File: src/rtl/mii_hexdump.sv
// mii_hexdump: buffers MII bytes and frame-end markers, then streams them to a
// UART transmitter as uppercase ASCII hex, BYTES_PER_LINE pairs per line.
`default_nettype none

module mii_hexdump #(
  parameter int FIFO_DEPTH     = 128,
  parameter int BYTES_PER_LINE = 16
) (
  input  logic       clk,
  input  logic       reset_n,
  input  logic       in_dv,
  input  logic [7:0] in_d,
  input  logic       in_eof,
  input  logic       tx_active,
  output logic       tx_dv,
  output logic [7:0] tx_d,
  output logic       overflow
);

  localparam int              AW     = $clog2(FIFO_DEPTH);
  localparam logic [AW+1:0]   c_DEPTH = (AW+2)'(FIFO_DEPTH);
  localparam logic [AW+1:0]   c_ONE   = (AW+2)'(1);
  localparam logic [AW+1:0]   c_TWO   = (AW+2)'(2);
  localparam logic [7:0]      c_BPL   = 8'(BYTES_PER_LINE);
  localparam logic [7:0]      c_CR    = 8'h0D;
  localparam logic [7:0]      c_LF    = 8'h0A;
  localparam logic [7:0]      c_SP    = 8'h20;

  typedef enum logic [1:0] {S_IDLE, S_FETCH, S_EMIT, S_WAIT} state_t;

  function automatic logic [7:0] f_hex(input logic [3:0] n);
    return (n < 4'd10) ? (8'h30 + {4'h0, n}) : (8'h37 + {4'h0, n});
  endfunction

  logic [8:0]      r_mem [FIFO_DEPTH];
  logic [AW:0]     r_wptr, r_rptr;
  logic            r_ovf;
  state_t          r_state, w_state_nxt;
  logic [3:0][7:0] r_seq, w_seq_nxt;
  logic [2:0]      r_len, w_len_nxt;
  logic [2:0]      r_idx, w_idx_nxt;
  logic [7:0]      r_col, w_col_nxt;
  logic            r_tx_dv, w_tx_dv_nxt;
  logic [7:0]      r_tx_d, w_tx_d_nxt;

  logic [AW:0]     w_count;
  logic [AW+1:0]   w_free;
  logic            w_pop, w_wr_byte, w_wr_eof, w_drop, w_avail;
  logic [AW:0]     w_eof_ptr;
  logic [8:0]      w_entry;
  logic [7:0]      w_hi, w_lo;

  // A pop in the same cycle frees a slot, so a full FIFO can still accept a write.
  always_comb begin
    w_count   = r_wptr - r_rptr;
    w_pop     = (r_state == S_FETCH);
    w_free    = c_DEPTH - {1'b0, w_count} + {{(AW+1){1'b0}}, w_pop};
    w_wr_byte = in_dv && (w_free >= c_ONE);
    w_wr_eof  = in_eof && (w_free >= (in_dv ? c_TWO : c_ONE));
    w_drop    = (in_dv && !w_wr_byte) || (in_eof && !w_wr_eof);
    w_eof_ptr = r_wptr + {{AW{1'b0}}, w_wr_byte};
  end

  assign w_avail = (w_count != '0) || w_wr_byte || w_wr_eof;
  assign w_entry = r_mem[r_rptr[AW-1:0]];
  assign w_hi    = f_hex(w_entry[7:4]);
  assign w_lo    = f_hex(w_entry[3:0]);

  always_ff @(posedge clk) begin
    if (w_wr_byte) r_mem[r_wptr[AW-1:0]]    <= {1'b0, in_d};
    if (w_wr_eof)  r_mem[w_eof_ptr[AW-1:0]] <= 9'h100;
  end

  always_ff @(posedge clk or negedge reset_n) begin
    if (!reset_n) begin
      r_wptr <= '0;
      r_rptr <= '0;
      r_ovf  <= 1'b0;
    end else begin
      r_wptr <= r_wptr + {{AW{1'b0}}, w_wr_byte} + {{AW{1'b0}}, w_wr_eof};
      r_rptr <= r_rptr + {{AW{1'b0}}, w_pop};
      if (w_drop) r_ovf <= 1'b1;
    end
  end

  always_ff @(posedge clk or negedge reset_n) begin
    if (!reset_n) begin
      r_state <= S_IDLE;
      r_seq   <= '0;
      r_len   <= '0;
      r_idx   <= '0;
      r_col   <= '0;
      r_tx_dv <= 1'b0;
      r_tx_d  <= 8'h00;
    end else begin
      r_state <= w_state_nxt;
      r_seq   <= w_seq_nxt;
      r_len   <= w_len_nxt;
      r_idx   <= w_idx_nxt;
      r_col   <= w_col_nxt;
      r_tx_dv <= w_tx_dv_nxt;
      r_tx_d  <= w_tx_d_nxt;
    end
  end

  // Character sequences are stored first-character-in-lane-0.
  always_comb begin
    w_state_nxt = r_state;
    w_seq_nxt   = r_seq;
    w_len_nxt   = r_len;
    w_idx_nxt   = r_idx;
    w_col_nxt   = r_col;
    w_tx_dv_nxt = 1'b0;
    w_tx_d_nxt  = r_tx_d;
    case (r_state)
      S_IDLE: begin
        if (w_avail) w_state_nxt = S_FETCH;
      end
      S_FETCH: begin
        w_idx_nxt   = 3'd0;
        w_state_nxt = S_EMIT;
        if (w_entry[8]) begin
          w_col_nxt = 8'd0;
          if (r_col != 8'd0) begin
            w_seq_nxt = {c_LF, c_CR, c_LF, c_CR};
            w_len_nxt = 3'd4;
          end else begin
            w_seq_nxt = {8'h00, 8'h00, c_LF, c_CR};
            w_len_nxt = 3'd2;
          end
        end else if (r_col == 8'd0) begin
          w_seq_nxt = {8'h00, 8'h00, w_lo, w_hi};
          w_len_nxt = 3'd2;
          w_col_nxt = 8'd1;
        end else if (r_col == c_BPL) begin
          w_seq_nxt = {w_lo, w_hi, c_LF, c_CR};
          w_len_nxt = 3'd4;
          w_col_nxt = 8'd1;
        end else begin
          w_seq_nxt = {8'h00, w_lo, w_hi, c_SP};
          w_len_nxt = 3'd3;
          w_col_nxt = r_col + 8'd1;
        end
      end
      S_EMIT: begin
        if (!tx_active) begin
          w_tx_dv_nxt = 1'b1;
          w_tx_d_nxt  = r_seq[r_idx[1:0]];
          w_idx_nxt   = r_idx + 3'd1;
          w_state_nxt = S_WAIT;
        end
      end
      S_WAIT: begin
        if (r_idx != r_len) w_state_nxt = S_EMIT;
        else if (w_avail)   w_state_nxt = S_FETCH;
        else                w_state_nxt = S_IDLE;
      end
      default: w_state_nxt = S_IDLE;
    endcase
  end

  assign tx_dv    = r_tx_dv;
  assign tx_d     = r_tx_d;
  assign overflow = r_ovf;

endmodule

`default_nettype wire

File: config.mk
export PLATFORM = asap7
export DESIGN_NAME = mii_hexdump
export DESIGN_NICKNAME = d
export VERILOG_FILES = /design/src/rtl/mii_hexdump.sv
export SDC_FILE = /design/constraint.sdc
export NUM_CORES = 2
export LEC_CHECK = 0
export BUFFER_PORTS_ARGS = -buffer_cell BUFx2_ASAP7_75t_R
export CORE_UTILIZATION = 33
export CORNER = TC
export CTS_BUF_LIST = BUFx16f_ASAP7_75t_R
export DETAILED_ROUTE_END_ITERATION = 6
export SYNTH_ARGS = -nofsm -noshare
export SYNTH_HDL_FRONTEND = slang
export SYNTH_SLANG_ARGS = --single-unit
File: constraint.sdc
# times in ps, capacitances in fF
create_clock -name clk -period 815 [get_ports clk]
set_clock_uncertainty 10 [all_clocks]
set_input_delay 244.5 -clock clk [delete_from_list [all_inputs] [get_ports clk]]
set_output_delay 244.5 -clock clk [all_outputs]
set_load 5 [all_outputs]
==> reports/qor_table.md <==
| Item | This run | Unit |
| --- | --- | --- |
| Cells after synthesis | 6,892 | - |
| Number of setup buffers added after CTS | 0 | - |
| Count of hold-fix buffers inserted at cts | 0 | - |
| DRT antenna net count | 0 | - |
| Total number of nets in the final design | 6,544 | - |
| Distinct cells, synth | 51 | - |
| Largest stage delay on the critical path | 87 | ps |
| Post-Route Setup TNS | 0 | ps |
| Hold violation total from the final report | 0 | - |
| Net switching power of the design | 3.35 | mW |
| Most frequent cell after synthesis | OA211x2_ASAP7_75t_R | - |
| Final GP Congestion | 0.598 | - |
| Hold Path Origin | r_mem[95][8]$_SDFFE_PP1P_ | - |
| Syn avg cell area | 0.130 | um2 |
| Routed via count divided by cell count | 9.17 | - |
| Launching element type of the critical path | flop | - |
| Proportion of power drawn by the clock network | 14.2 | % |
| Wire length reported by the detailed router | 24.6 | mm |
| Synthesis-to-layout area growth | 1.63 | % |
| I/O Pins | 23 | - |
| Post-synth design cell area | 895 | um2 |
| Die Span X | 54.1 | um |
| Total global-route track usage | 9.67 | % |
| Commonest cells post-synth | OA211x2_ASAP7_75t_R (1,430), NAND2x1_ASAP7_75t_R (1,218), DFFHQNx1_ASAP7_75t_R (1,152) | - |
| Sum of internal, switching and leakage power | 9.23 | mW |
| Most used DFF post-synth | DFFHQNx1_ASAP7_75t_R | - |
| Starting density of the core | 33.2 | % |
| Detailed-routing iteration count for the pre-antenna-repair pass | 6 | - |
| Htree depth | 3 | - |
| Pin count of the biggest net entering global routing | 165 | - |
| Sink Count | 1,218 | - |
| Sequential share of the synthesized area | 40.3 | % |
| Endpoint arrival time on the critical path | 816 | ps |
| Peak supply drop | 4680 | uV |
| Crit path setup slack, layout | 59.5 | ps |
| Max Buffers Root-to-Sink | 3 | - |
| Fmax | 1320 | MHz |
| Endpoint class of the critical path | flop | - |
| Setup repair after global routing missed its margin | no | - |
| CP Data Required Time | 876 | ps |
| Post-cts resize count | 0 | - |
| Clock transition at the register clock pins on the worst setup and hold paths after CTS | 21 | ps |
| Violations in the final reports | slew limit | - |
| Max_slew headroom | -7.69 | % |
| Core area | 2700 | um2 |
| Share of layout cells above drive strength 1 | 33.2 | % |
| Final routed wire length divided by cell count | 3.44 | um |
| Leakage power summed over all cells | 786 | nW |
| Share of the synthesized area in the top cell type | 37.5 | % |
| Max capacitance violation total | 0 | - |
| TritonCTS clock tree | built | - |
| Register bit count reported by yosys | 1,218 | - |
| Slack of the worst reg-to-reg path | 60 | ps |
| Area of the die | 2920 | um2 |
| Hold depth | 1 | - |
| Number of antenna diodes | 0 | - |
| Setup CP Type | reg -> reg | - |
| Crit path cell chain | BUFx6f > BUFx10 > OA211x2 > AO21x1 > OA211x2 > OR3x1 > AO33x2 > NOR2x1 > AND2x2 > AND4x1 > AO21x1 | - |
| Count of buffers inserted at the top-level ports | 21 | - |
| Max Transition Viols Final | 127 | - |
| Ratio of total power to cell area | 10,100 | nW/um2 |
| CTS root buf | BUFx16f_ASAP7_75t_R | - |
| Run status | complete, but fails checks | - |
| HPWL after detailed placement | 15.3 | mm |
| Vias post-DR | 65,671 | - |
| Cell area after layout | 909 | um2 |
| Post-placement worst setup slack | 110 | ps |
| Final Core Density | 33.7 | % |
| DRC marker count from the first detailed-route iteration | 2,006 | - |
| DRC violation count after routing | 0 | - |
| First-pass GRT wire length | 35.0 | mm |
| Number of global-route vias before repair | 55,118 | - |
| Actual slew at the worst max-slew pin | 345 | ps |
| Part of the power in combinational logic | 48.3 | % |
| Fill cells | 12,131 | - |
| Highest net fanout along the worst path | 157 | - |
| Cell Area, Placed | 882 | um2 |
| Post-route fraction of the period consumed by the critical path | 92.7 | % |
| Path class of the lowest-slack min-delay path | reg -> reg | - |
| Clock latency reported for the late side of the worst-skew pair | 98 | ps |
| Crit path time final | 755 | ps |
| Synth area leader | DFFHQNx1_ASAP7_75t_R | - |
| GR Overflow Total | 0 | - |
| Sink of the worst hold path | r_mem[95][8]$_SDFFE_PP1P_ | - |
| Largest cells by area after synthesis | DFFHQNx1_ASAP7_75t_R (38%), OA211x2_ASAP7_75t_R (19%), NAND2x1_ASAP7_75t_R (12%) | - |
| Clock buffers created by TritonCTS | 68 | - |
| Capture instance of the worst register-to-register path | r_col[5]$_DFFE_PN0P_ | - |
| Cell count of the worst reg-to-reg path | 11 | - |
| Warnings from Yosys | 1 | - |
| Origin of the critical flop-to-flop path | r_rptr[0]$_DFF_PN0_ | - |
| DIE HEIGHT | 54.1 | um |
| Setup-violating endpoint count in the final report | 0 | - |
| Num rows | 192 | - |
| Async set or reset register ratio after synthesis | 5.42 | % |
| Fraction of power consumed by sequential logic | 37.5 | % |
| Switching portion of total power | 36.3 | % |
| Worst path slowest cell | OA211x2_ASAP7_75t_R | - |
| Internal power contribution | 5.87 | mW |
[stage by stage]
| step | hold slack (ps) | std cells |
|---|---|---|
| after CTS | 42.4 | 7158 |
| after global placement | 42.5 | 7037 |
| after global routing | 43.0 | 7159 |
| after floorplan | 40.5 | 6957 |
| final | 42.1 | 7159 |
| after detailed placement | 42.4 | 7037 |
[worst max path at each step]
stage | startpoint | endpoint | slack [ps] | cells after the start
2_1_floorplan | r_rptr[0]$_DFF_PN0_ | r_mem[98][5]$_SDFFE_PP0P_ | 190 | 18
3_3_place_gp | r_wptr[0]$_DFF_PN0_ | r_mem[56][1]$_SDFFE_PP0P_ | 119 | 10
3_5_place_dp | r_wptr[0]$_DFF_PN0_ | r_mem[65][2]$_SDFFE_PP0P_ | 110 | 11
4_1_cts | r_wptr[0]$_DFF_PN0_ | r_mem[57][1]$_SDFFE_PP0P_ | 107 | 11
5_1_grt | r_wptr[0]$_DFF_PN0_ | r_mem[56][5]$_SDFFE_PP0P_ | 77 | 10
6_report | r_rptr[0]$_DFF_PN0_ | r_col[5]$_DFFE_PN0P_ | 60 | 11
[sequential cells by signal, summed over array words and instances (netlist names)]
register  flops
r_rptr        8
r_seq        25
r_wptr        8
r_state       2
overflow      1
tx_dv         1
r_len         3
r_col         8
r_idx         3
r_mem      1152
tx_d          7
[power by group through the flow]
stage / logic, mW / clock network [mW] / registers [mW]
2_1_floorplan: 3.82 / 0 / 3.46
3_3_place_gp: 4.36 / 0 / 3.52
3_5_place_dp: 4.38 / 0 / 3.52
4_1_cts: 4.39 / 1.32 / 3.46
5_1_grt: 4.60 / 1.36 / 3.49
6_report: 4.45 / 1.31 / 3.46
[cells by family (layout without fill, tap and decap cells)]
group	after synthesis	in the layout	synth area share [%]
other	2	67	0.00978
adder cells (fa/ha/maj)	3	3	0.0521
flip-flops	1218	1218	40.3
AO/OA/AOI/OAI	2509	2509	32.0
XOR/XNOR	32	32	0.575
AND/OR/NAND/NOR	1885	1885	18.8
buffers and inverters	1243	867	8.19
[cells in the final DEF (no fill, tap or decap), types with 80 or more instances in the layout]
cell type,count
AND2x2_ASAP7_75t_R,95
AO21x1_ASAP7_75t_R,528
DFFHQNx1_ASAP7_75t_R,1152
NAND2x1_ASAP7_75t_R,1218
AO221x1_ASAP7_75t_R,80
OA211x2_ASAP7_75t_R,1430
OA21x2_ASAP7_75t_R,121
OR2x2_ASAP7_75t_R,170
INVx1_ASAP7_75t_R,634
OAI21x1_ASAP7_75t_R,140
OR3x1_ASAP7_75t_R,118
NOR2x1_ASAP7_75t_R,131
[worst max-delay path: cells and delay by family (launching register included)]
kind	cells	cell delay, ps
AOI/OAI and AO/OA	5	219
buffers and inverters	2	123
DFF	1	76
and+or+nand+nor	4	140
[layout make-up]
class                           instances  area (um2)  share of cell area, %
Multi-Input combinational cell       4429         461                   50.6
Inverter                              624        27.5                   3.02
Tie cell                               67        2.93                  0.322
Timing Repair Buffer                  122        13.2                   1.45
Clock buffer                           74        23.7                   2.61
Sequential cell                      1218         361                   39.7
Clock inverter                         47        3.75                  0.412
Tap cell                              578        16.9                   1.85
[per-layer routing]
| layer | track usage [%] | routed length [um] | up-vias | part of all wire, % |
|---|---|---|---|---|
| M1 | - | - | 23385 | - |
| M2 | 23.7 | 9490 | 37500 | 39 |
| M3 | 20.0 | 12100 | 4478 | 49 |
| M4 | 1.69 | 2540 | 302 | 10 |
| M5 | 1.47 | 461 | 4 | 1.9 |
| M6 | 0 | 2 | 2 | 0.0081 |
| M7 | 0 | 3 | - | 0.012 |
(Power assumes the default switching activity.)
